`src/rtl/instr_class_pkg.sv`:
```
// Shared codes for the MIPS instruction classifier: type/subclass
// encodings, opcode/funct constants and opcode group helpers.
package instr_class_pkg;

   localparam logic [1:0] TYPE_R   = 2'b00;
   localparam logic [1:0] TYPE_I   = 2'b01;
   localparam logic [1:0] TYPE_J   = 2'b10;
   localparam logic [1:0] TYPE_ILL = 2'b11;

   localparam logic [2:0] SUB_ALU     = 3'd0;
   localparam logic [2:0] SUB_ALUI    = 3'd1;
   localparam logic [2:0] SUB_LOAD    = 3'd2;
   localparam logic [2:0] SUB_STORE   = 3'd3;
   localparam logic [2:0] SUB_BRANCH  = 3'd4;
   localparam logic [2:0] SUB_JUMP    = 3'd5;
   localparam logic [2:0] SUB_LINK    = 3'd6;
   localparam logic [2:0] SUB_ILLEGAL = 3'd7;

   localparam logic [5:0] OP_RTYPE = 6'b000000;
   localparam logic [5:0] OP_J     = 6'b000010;
   localparam logic [5:0] OP_JAL   = 6'b000011;
   localparam logic [5:0] OP_BEQ   = 6'b000100;
   localparam logic [5:0] OP_BNE   = 6'b000101;
   localparam logic [5:0] OP_BLEZ  = 6'b000110;
   localparam logic [5:0] OP_BGTZ  = 6'b000111;
   localparam logic [5:0] OP_LB    = 6'b100000;
   localparam logic [5:0] OP_LH    = 6'b100001;
   localparam logic [5:0] OP_LW    = 6'b100011;
   localparam logic [5:0] OP_LBU   = 6'b100100;
   localparam logic [5:0] OP_LHU   = 6'b100101;
   localparam logic [5:0] OP_SB    = 6'b101000;
   localparam logic [5:0] OP_SH    = 6'b101001;
   localparam logic [5:0] OP_SW    = 6'b101011;

   localparam logic [5:0] FN_JR   = 6'b001000;
   localparam logic [5:0] FN_JALR = 6'b001001;

   function automatic logic is_branch(input logic [5:0] op);
      return op inside {OP_BEQ, OP_BNE, OP_BLEZ, OP_BGTZ};
   endfunction

   // Immediate ALU ops occupy the whole 001xxx opcode block.
   function automatic logic is_alui(input logic [5:0] op);
      return op[5:3] == 3'b001;
   endfunction

   function automatic logic is_load(input logic [5:0] op);
      return op inside {OP_LB, OP_LH, OP_LW, OP_LBU, OP_LHU};
   endfunction

   function automatic logic is_store(input logic [5:0] op);
      return op inside {OP_SB, OP_SH, OP_SW};
   endfunction

endpackage

```
`src/rtl/instr_class_dec.sv`:
```
// Combinational MIPS classifier: instruction word -> major type and
// subclass. Shared with the single-cycle datapaths.
module instr_class_dec
   import instr_class_pkg::*;
(
   input  logic [31:0] instr,
   output logic [1:0]  itype,
   output logic [2:0]  sub
);

   logic [5:0] op;
   logic [5:0] funct;
   logic       unused_bits;

   assign op          = instr[31:26];
   assign funct       = instr[5:0];
   assign unused_bits = ^instr[25:6];

   always_comb begin
      itype = TYPE_ILL;
      sub   = SUB_ILLEGAL;
      unique case (1'b1)
         op == OP_RTYPE: begin
            itype = TYPE_R;
            if (funct == FN_JR)
               sub = SUB_JUMP;
            else if (funct == FN_JALR)
               sub = SUB_LINK;
            else
               sub = SUB_ALU;
         end
         op == OP_J: begin
            itype = TYPE_J;
            sub   = SUB_JUMP;
         end
         op == OP_JAL: begin
            itype = TYPE_J;
            sub   = SUB_LINK;
         end
         is_branch(op): begin
            itype = TYPE_I;
            sub   = SUB_BRANCH;
         end
         is_alui(op): begin
            itype = TYPE_I;
            sub   = SUB_ALUI;
         end
         is_load(op): begin
            itype = TYPE_I;
            sub   = SUB_LOAD;
         end
         is_store(op): begin
            itype = TYPE_I;
            sub   = SUB_STORE;
         end
         default: ;
      endcase
   end

endmodule

```
`src/rtl/instr_class_pipe.sv`:
```
// Registered, valid/ready instruction classifier with per-type
// saturating occurrence counters for profiling.
module instr_class_pipe
   import instr_class_pkg::*;
#(
   parameter int CNT_WIDTH = 16,
   parameter int XLEN      = 32
) (
   input  logic                 clk,
   input  logic                 rst,
   input  logic                 in_valid,
   output logic                 in_ready,
   input  logic [XLEN-1:0]      instr,
   output logic                 out_valid,
   input  logic                 out_ready,
   output logic [XLEN-1:0]      out_instr,
   output logic [1:0]           out_type,
   output logic [2:0]           out_sub,
   input  logic                 clr_cnt,
   input  logic [1:0]           cnt_sel,
   output logic [CNT_WIDTH-1:0] cnt_val
);

   logic [1:0]           dec_type;
   logic [2:0]           dec_sub;
   logic                 xfer;
   logic                 hand;
   logic [CNT_WIDTH-1:0] cnt [4];

   instr_class_dec u_dec (
      .instr (instr[31:0]),
      .itype (dec_type),
      .sub   (dec_sub)
   );

   assign in_ready = !out_valid || out_ready;
   assign xfer     = in_valid && in_ready;
   assign hand     = out_valid && out_ready;

   always_ff @(posedge clk or posedge rst) begin
      if (rst) begin
         out_valid <= 1'b0;
         out_instr <= '0;
         out_type  <= TYPE_ILL;
         out_sub   <= SUB_ILLEGAL;
      end else if (xfer) begin
         out_valid <= 1'b1;
         out_instr <= instr;
         out_type  <= dec_type;
         out_sub   <= dec_sub;
      end else if (hand) begin
         out_valid <= 1'b0;
      end
   end

   // Counted on handoff so stalled results are not counted twice.
   always_ff @(posedge clk or posedge rst) begin
      if (rst) begin
         for (int i = 0; i < 4; i++)
            cnt[i] <= '0;
      end else if (clr_cnt) begin
         for (int i = 0; i < 4; i++)
            cnt[i] <= '0;
      end else if (hand && cnt[out_type] != '1) begin
         cnt[out_type] <= cnt[out_type] + 1'b1;
      end
   end

   assign cnt_val = cnt[cnt_sel];

endmodule
```
`config.mk`:
```
export PLATFORM = ihp-sg13g2
export DESIGN_NAME = instr_class_pipe
export DESIGN_NICKNAME = d
export VERILOG_FILES = /design/src/rtl/instr_class_pkg.sv /design/src/rtl/instr_class_dec.sv /design/src/rtl/instr_class_pipe.sv
export SDC_FILE = /design/constraint.sdc
export NUM_CORES = 1
export LEC_CHECK = 0
export CORE_AREA = 20 20 177 149
export CTS_BUF_LIST = sg13g2_buf_4 sg13g2_buf_8
export CTS_CLUSTER_DIAMETER = 40
export DETAILED_ROUTE_END_ITERATION = 8
export DIE_AREA = 0 0 197 169
export DONT_BUFFER_PORTS = 1
export PLACE_DENSITY = 0.71
export SYNTH_ARGS = -nofsm -noshare
export SYNTH_HDL_FRONTEND = slang
export SYNTH_SLANG_ARGS = --single-unit
```
`constraint.sdc`:
```
create_clock -name clk -period 6.4 [get_ports clk]
set_clock_uncertainty 0.2 [all_clocks]
set_input_delay 0.96 -clock clk [delete_from_list [all_inputs] [get_ports clk]]
set_output_delay 0.96 -clock clk [all_outputs]
set_load 0.1 [all_outputs]
```
==> flow_summary.ini, run 1 <==
[status]
status = finished with violations
violations = fanout limit

[sta]
fin_ws_ns = 3.41
worstMarginPinSlew_ns = 0.685
drv_slew = 0
rsz0062_at_grt = false
period_share = 0.467
setup_viol = 0
maxSlewHeadroom = 0.727
tns_ns = 0
drv_fanout = 1
max_freq_mhz = 334
hold_viol = 0
fin_crit_ns = 2.99

[yosys]
syn_nets = 482
synth_ff_type = dfrbpq_1
synth_compound_area_frac = 0.0809
yosysUniqueCellTypes = 28
ys_top_cells_by_count = 102 x dfrbpq_1, 78 x o21ai_1, 44 x nand2_1
avgSynthCellArea_um2 = 22.0
yosys_warnings = 1
synth_comb_area_leader = multiplexers
synth-simple-area-share = 0.126
synth.area.mux_share = 0.178
synth_area_um2 = 9730
yosysTopAreaCell = dfrbpq_1
yosysSeqAreaShare = 0.514
synth-xor-area-share = 0.0224
synth_most_common_cell = dfrbpq_1
synthTopCellsByArea = dfrbpq_1 51%, mux4_1 13%, o21ai_1 7.3%
synth-seq-cells = 102
synth_top_area_share = 0.514
synth_cells = 443

[setup_path]
cp-end-kind = output port
required_ns = 5.24
crit_chain = buf_1, buf_1, inv_1
critical_path.max_stage_delay_ns = 0.46
path_max_fanout = 8
worst_path_dominant_cell_family = buffers and inverters
cp_slowest_cell = inv_1
crit_type = reg -> out
cp_num_buf_inv = 3
startpoint_type = flop
crit_top_cell = buf_1
cp.arrival_ns = 1.83

[power]
leakagePower_nw = 662
power_switching_mw = 0.332
switching_share = 0.225
comb_power_share = 0.070
power_density_nw_per_um2 = 151
intPower_mw = 1.14
power_mw = 1.48
p_seq_frac = 0.689
power.share.clock = 0.242
vdd_drop_max_uv = 1250

[global_route]
grt_pass1_wl_mm = 27.1
grt_max_degree = 17
grt_pass1_vias = 3821
grtUsageTotal = 0.0724
grt_overflow_total = 0
antenna_found_initial = 0

[placement]
dpl.hpwl_mm = 13.1
routabilityCongestion = 0.581
place_ws_ns = 3.38
placed_area_um2 = 9330
portBuffers = 0

[routing]
wire_per_inst_um = 37.2
drt_iter0_markers = 128
antenna_left = 0
viasPerCell = 7.31
totalWireLength_mm = 17.7
num_vias = 3487
drc = 0
dr.pass1.iters = 4

[floorplanning]
design.core.area_um2 = 19500
die_w_um = 197
fp.dieH_um = 169
boundaryPins = 94
initial_core_util = 0.498
tap_cells = 0
rows = 33
dieArea_um2 = 33300

[cells_and_area]
antennaDiodeCount = 0
fillers = 1060
drive_gt1_frac = 0.122
final_area_um2 = 9780
synthToLayoutAreaGrowth_pct = 0.559
final_nets = 508

[clock_tree]
cts_setup_buffers = 0
cts_max_path_buffers = 2
clk_pin_slew_ns = 0.03
cts.hold.buffers_added = 0
cts_tree = done
root_buffer = buf_8
cts_made_buffers = 17
clkLatencyLatePin_ns = 0.23
cts-htree-levels = 4
ctsResizeCount = 0
clock_sinks = 102

[run]
maxCapViolations = 0

[worst_hold_path]
hold_path.class = reg -> reg
==> power groups by stage <==
stage | Combinational, mW | Clock [mW] | Sequential [mW]
finish | 0.103 | 0.357 | 1.02
global route | 0.111 | 0.386 | 1.02
CTS | 0.104 | 0.364 | 1.02
detailed placement | 0.105 | 0 | 1.03
global placement | 0.102 | 0 | 1.03
floorplan | 0.105 | 0 | 1.02
==> logic make-up (layout without fill, tap and decap cells) <==
kind of cell | Yosys count | count (layout)
AND/OR/NAND/NOR | 134 | 134
flip-flops | 102 | 102
AO/OA/AOI/OAI | 85 | 85
multiplexers | 60 | 60
buffers and inverters | 47 | 81
XOR/XNOR | 15 | 15
==> area by class of cell <==
class | instances | area, um2 | share of cell area
Timing Repair Buffer | 41 | 298 | 0.0304
Clock buffer | 17 | 401 | 0.0410
Inverter | 13 | 70.8 | 0.00723
Multi-Input combinational cell | 294 | 3960 | 0.405
Sequential cell | 102 | 5000 | 0.511
Clock inverter | 10 | 54.4 | 0.00556
==> path summary, 6_finish.rpt <==
check                            start            end  slack (ns)  cells past startpoint
max                        out_type[0]    out_type[0]        3.41                      3
min reg2reg                 out_sub[0]     out_sub[0]        0.09                      2
max reg2reg                out_type[0]        cnt[18]        3.50                      9
min in group asynchronous          rst  out_instr[17]        0.81                      1
max in group asynchronous          rst        cnt[58]        3.96                      6
min                         out_sub[0]     out_sub[0]        0.09                      2
==> registers in the layout, indices dropped and copies added (netlist names) <==
signal     cells
cnt           64
out_instr     32
out_sub        3
out_type       2
out_valid      1
==> worst reg2reg max path: stages, from the launching register on <==
cell and delay [ns]:
dfrbpq_1 0.39, buf_1 0.39, buf_1 0.36, mux4_1 0.29, nand4_1 0.21, nand3b_1 0.23
o21ai_1 0.22, buf_1 0.32, nand2_2 0.10, o21ai_1 0.06
==> per-layer routing <==
metal   vias to the layer above  wire (um)  GRT usage
Metal5                        -          0          0
Metal4                        0        421   0.000538
Metal3                       72       8500      0.125
Metal2                     1684       8820      0.169
Metal1                     1731          -          -
==> through the flow <==
stage | utilization | std cells | hold WS [ns]
finish | 0.501 | 477 | 0.0891
global route | 0.501 | 477 | 0.104
CTS | 0.501 | 477 | 0.0897
detailed placement | 0.478 | 450 | 0.0804
global placement | 0.478 | 450 | 0.0788
floorplan | - | 443 | 0.0623
==> cell usage in the layout (no fill, tap or decap), drive strengths merged <==
master  instances
a21oi           3
nand2b          4
xnor2           8
inv            23
nand3b          3
buf            58
nand4           3
and4            2
o21ai          78
mux2           28
nand3           9
a221oi          1
and2            3
nor4            3
or2             4
nor2b           2
nand2          85
mux4           32
nor2            7
a21o            3
nor3            9
dfrbpq        102
xor2            7
Note: power is estimated with default switching activity, not from simulation.
==> run 2: changes to the inputs <==
==> constraint.sdc (replaced) <==
create_clock -name clk -period 3.1 [get_ports clk]
set_clock_uncertainty 0.2 [all_clocks]
set_input_delay 0.465 -clock clk [delete_from_list [all_inputs] [get_ports clk]]
set_output_delay 0.465 -clock clk [all_outputs]
set_load 0.1 [all_outputs]
==> flow_summary.ini, run 2 (synthesized netlist as in run 1, its figures left out) <==
[status]
status = finished with violations
violations = fanout limit

[sta]
fin_crit_ns = 2.69
setup_viol = 0
worst_hold_slack_ns = 0.0855
drv_slew = 0
max_freq_mhz = 372
period_share = 0.868
worstMarginPinSlew_ns = 0.493
drv_fanout = 1
hold_viol = 0
rsz0062_at_grt = false
tns_ns = 0
maxSlewHeadroom = 0.804

[power]
power_density_nw_per_um2 = 311
switching_share = 0.225
comb_power_share = 0.071
intPower_mw = 2.36
power.share.clock = 0.242
power_switching_mw = 0.687
p_seq_frac = 0.688
leakagePower_nw = 658
vdd_drop_max_uv = 2820

[setup_path]
startpoint_type = flop
path_max_fanout = 8
reg2reg_depth = 9
critical_path.max_stage_delay_ns = 0.36
cp_slowest_cell = buf_1
worst_path_dominant_cell_family = buffers and inverters
crit_type = reg -> reg
cp.arrival_ns = 2.59
cp_num_buf_inv = 3
cp-end-kind = flop
crit_chain = buf_2, buf_1, mux4_1, nand4_1, nand3b_1, o21ai_1, buf_1, nand2_2, o21ai_1
required_ns = 3.00
crit_cells = 9

[routing]
viasPerCell = 7.29
drc = 0
totalWireLength_mm = 18.1
dr.pass1.iters = 4
wire_per_inst_um = 37.6
antenna_left = 0
drt_iter0_markers = 135
num_vias = 3508

[clock_tree]
cts.hold.buffers_added = 0
clk_pin_slew_ns = 0.03
clock_sinks = 102
cts-htree-levels = 4
ctsResizeCount = 0
clkLatencyLatePin_ns = 0.24
cts_tree = done
cts_made_buffers = 17
cts_setup_buffers = 0
root_buffer = buf_8
cts_max_path_buffers = 2

[worst_hold_path]
hold_path.class = reg -> reg
whs_path_depth = 2

[cells_and_area]
drive_gt1_frac = 0.129
final_nets = 512
largest_reg_flops = 64
regMostFlops = cnt
largestRegisters = cnt: 64 flops, out_instr: 32 flops, out_sub: 3 flops
synthToLayoutAreaGrowth_pct = 0.932
antennaDiodeCount = 0
layout_commonest_cell = dfrbpq_1
mostFrequentLayoutCells = 102 x dfrbpq_1, 78 x o21ai_1, 44 x nand2_1, 41 x nand2_2, 41 x buf_1

[floorplanning]
initial_core_util = 0.498
boundaryPins = 94
dieArea_um2 = 33300
rows = 33
die_w_um = 197
fp.dieH_um = 169
design.core.area_um2 = 19500
tap_cells = 0

[global_route]
grt_pass1_vias = 3820
grt_overflow_total = 0
grt_pass1_wl_mm = 28.0
grt_max_degree = 17
antenna_found_initial = 0
grtUsageTotal = 0.0750

[placement]
portBuffers = 0
dpl.hpwl_mm = 13.7
routabilityCongestion = 0.582

[run]
maxCapViolations = 0
## run 2: changes by cell type in the layout (fill, tap and decap cells not counted), sizes merged
cell | previous run | this run
buf | 58 | 62
## run 2: worst paths after layout
path / from / end / slack (ns)
hold reg to reg: out_sub[2] / out_sub[2] / 0.09
setup / recovery: out_type[0] / cnt[2] / 0.41
hold / removal: out_sub[2] / out_sub[2] / 0.09
setup reg to reg: out_type[0] / cnt[2] / 0.41
max in group asynchronous: rst / cnt[42] / 1.56
min in group asynchronous: rst / out_instr[16] / 0.44
## run 2: tightest hold or removal path: stages, from the launching register on
cell and delay, ns:
dfrbpq_1 0.18, nand2_1 0.04, o21ai_1 0.04
## run 2: area by class of cell
type                    count  area (um2)
multi-input cells         294        3960
inverters                  13        70.8
repair buffers             45         334
flip-flops and latches    102        5000
clock inverters            10        54.4
fillers                  1065        9700
clock buffers              17         401
## run 2: through the flow
step	total power [mW]	std cells	instance area [um2]	worst slack [ns]	util
finish	3.05	481	9820	0.409	0.503
floorplan	2.32	443	9730	0.472	-
global route	3.13	481	9820	0.236	0.503
detailed placement	2.34	454	9360	0.451	0.480
global placement	2.33	454	9360	0.523	0.480
CTS	3.07	481	9820	0.429	0.503
## run 2: per-layer routing
layer   track usage  part of all wire  vias to the layer above  routed length, um
Metal5            0                 0                        -                  0
Metal3        0.131              0.49                       67               8810
Metal1            -                 -                     1748                  -
Metal4     0.000269             0.019                        0                347
Metal2        0.174              0.49                     1693               8910
## run 2: power by group through the flow
stage	Combinational, mW	Clock, mW	Sequential (mW)
after CTS	0.217	0.746	2.10
after detailed placement	0.218	0	2.12
final	0.216	0.737	2.10
after global routing	0.232	0.794	2.11
after floorplan	0.216	0	2.11
after global placement	0.214	0	2.12
==> run 3: changes to the inputs <==
--- a/config.mk
+++ b/config.mk
@@ -5,13 +5,16 @@
 export SDC_FILE = /design/constraint.sdc
 export NUM_CORES = 1
 export LEC_CHECK = 0
-export CORE_AREA = 20 20 177 149
+export CAP_MARGIN = 40
+export CELL_PAD_IN_SITES_DETAIL_PLACEMENT = 0
+export CELL_PAD_IN_SITES_GLOBAL_PLACEMENT = 2
+export CORE_AREA = 20 20 186 156
 export CTS_BUF_LIST = sg13g2_buf_4 sg13g2_buf_8
 export CTS_CLUSTER_DIAMETER = 40
 export DETAILED_ROUTE_END_ITERATION = 8
-export DIE_AREA = 0 0 197 169
+export DIE_AREA = 0 0 206 176
 export DONT_BUFFER_PORTS = 1
-export PLACE_DENSITY = 0.71
+export PLACE_DENSITY = 0.85
 export SYNTH_ARGS = -nofsm -noshare
 export SYNTH_HDL_FRONTEND = slang
 export SYNTH_SLANG_ARGS = --single-unit
==> flow_summary.ini, run 3 (synthesized netlist as in run 1, its figures left out) <==
[sta]
rsz0062_at_grt = false
drv_fanout = 1
hold_viol = 0
tns_ns = 0
worstMarginPinSlew_ns = 0.484
worst_hold_slack_ns = 0.0839
period_share = 0.813
drv_slew = 0
fin_crit_ns = 2.52
maxSlewHeadroom = 0.807
max_freq_mhz = 397
setup_viol = 0

[routing]
wire_per_inst_um = 38.2
viasPerCell = 7.24
dr_wl_metal3_mm = 9.25
totalWireLength_mm = 18.4
dr.pass1.iters = 4
num_vias = 3484
drc = 0
antenna_left = 0
metal2Wirelength_mm = 8.60
drt_iter0_markers = 189
wl_metal4_um = 529

[floorplanning]
dieArea_um2 = 36300
boundaryPins = 94
rows = 35
fp.dieH_um = 176
initial_core_util = 0.444
die_w_um = 206
tap_cells = 0
design.core.area_um2 = 21900

[power]
power_density_nw_per_um2 = 310
power_mw = 3.04
vdd_drop_max_uv = 2800
leakagePower_nw = 808

[cells_and_area]
synthToLayoutAreaGrowth_pct = 0.895
antennaDiodeCount = 0
drive_gt1_frac = 0.125
final_area_um2 = 9820
mostFrequentLayoutCells = 102 x dfrbpq_1, 78 x o21ai_1, 44 x nand2_1, 43 x buf_1, 41 x nand2_2
regMostFlops = cnt
layout_commonest_cell = dfrbpq_1
instances_no_fill = 481
largestRegisters = cnt: 64 flops, out_instr: 32 flops, out_sub: 3 flops
final_nets = 512
largest_reg_flops = 64

[setup_path]
path_max_fanout = 8
cp.arrival_ns = 2.42
crit_type = reg -> reg
cp-end-kind = flop
startpoint_type = flop
required_ns = 3.00

[global_route]
grtUsageTotal = 0.0703
grt_pass1_vias = 3837
grt_overflow_total = 0
antenna_found_initial = 0
grt_pass1_wl_mm = 28.3
grt_max_degree = 17

[run]
maxCapViolations = 0

[clock_tree]
clkLatencyLatePin_ns = 0.23
cts_made_buffers = 17
clk_pin_slew_ns = 0.03
cts.hold.buffers_added = 0
ctsResizeCount = 0
root_buffer = buf_8
cts_tree = done
cts_setup_buffers = 0
clock_sinks = 102
cts_max_path_buffers = 2
cts-htree-levels = 4

[status]
violations = fanout limit
status = finished with violations

[placement]
placed_area_um2 = 9360
routabilityCongestion = 0.565
dpl.hpwl_mm = 14.2
dp.cells = 454
portBuffers = 0

[worst_hold_path]
hold_path.class = reg -> reg
[run 3: final cells by class]
class,instances,area (um2)
multi-input combinational,294,3960
clock inverter,10,54.4
clock buffer,17,401
sequential,102,5000
fill,1257,12100
timing repair buffer,45,330
inverter,13,70.8
[run 3: final timing paths]
check | endpoint | slack (ns) | from | cells after the start
worst max-delay path | cnt[18] | 0.58 | out_type[0] | 8
worst min-delay path | out_sub[1] | 0.08 | out_sub[1] | 2
worst max register to register | cnt[18] | 0.58 | out_type[0] | 8
worst min register to register | out_sub[1] | 0.08 | out_sub[1] | 2
max in group asynchronous | cnt[31] | 1.63 | rst | 4
min in group asynchronous | out_instr[24] | 0.30 | rst | 1
[run 3: layer usage]
layer,vias to the layer above,share of wire,track usage
Metal4,3,0.029,0.000866
Metal2,1663,0.47,0.157
Metal1,1748,-,-
Metal3,70,0.50,0.126
Metal5,-,0.00082,0
[run 3: where the power goes]
part           switching [mW]  internal, mW
clock network           0.321         0.409
logic                   0.115        0.0988
registers               0.244          1.86
total                   0.679          2.36
[run 3: critical path, cell delays in order (launching register included)]
cell and delay, ns:
dfrbpq_1 0.28, buf_2 0.25, mux4_1 0.26, and4_1 0.25, nand4_1 0.37, o21ai_1 0.33, buf_1 0.30, nand2_2 0.10
o21ai_1 0.05
[run 3: through the flow]
step / setup WS, ns / util
2_1_floorplan: 0.472 / -
3_3_place_gp: 0.682 / 0.427
3_5_place_dp: 0.611 / 0.427
4_1_cts: 0.581 / 0.448
5_1_grt: 0.387 / 0.448
6_report: 0.580 / 0.448
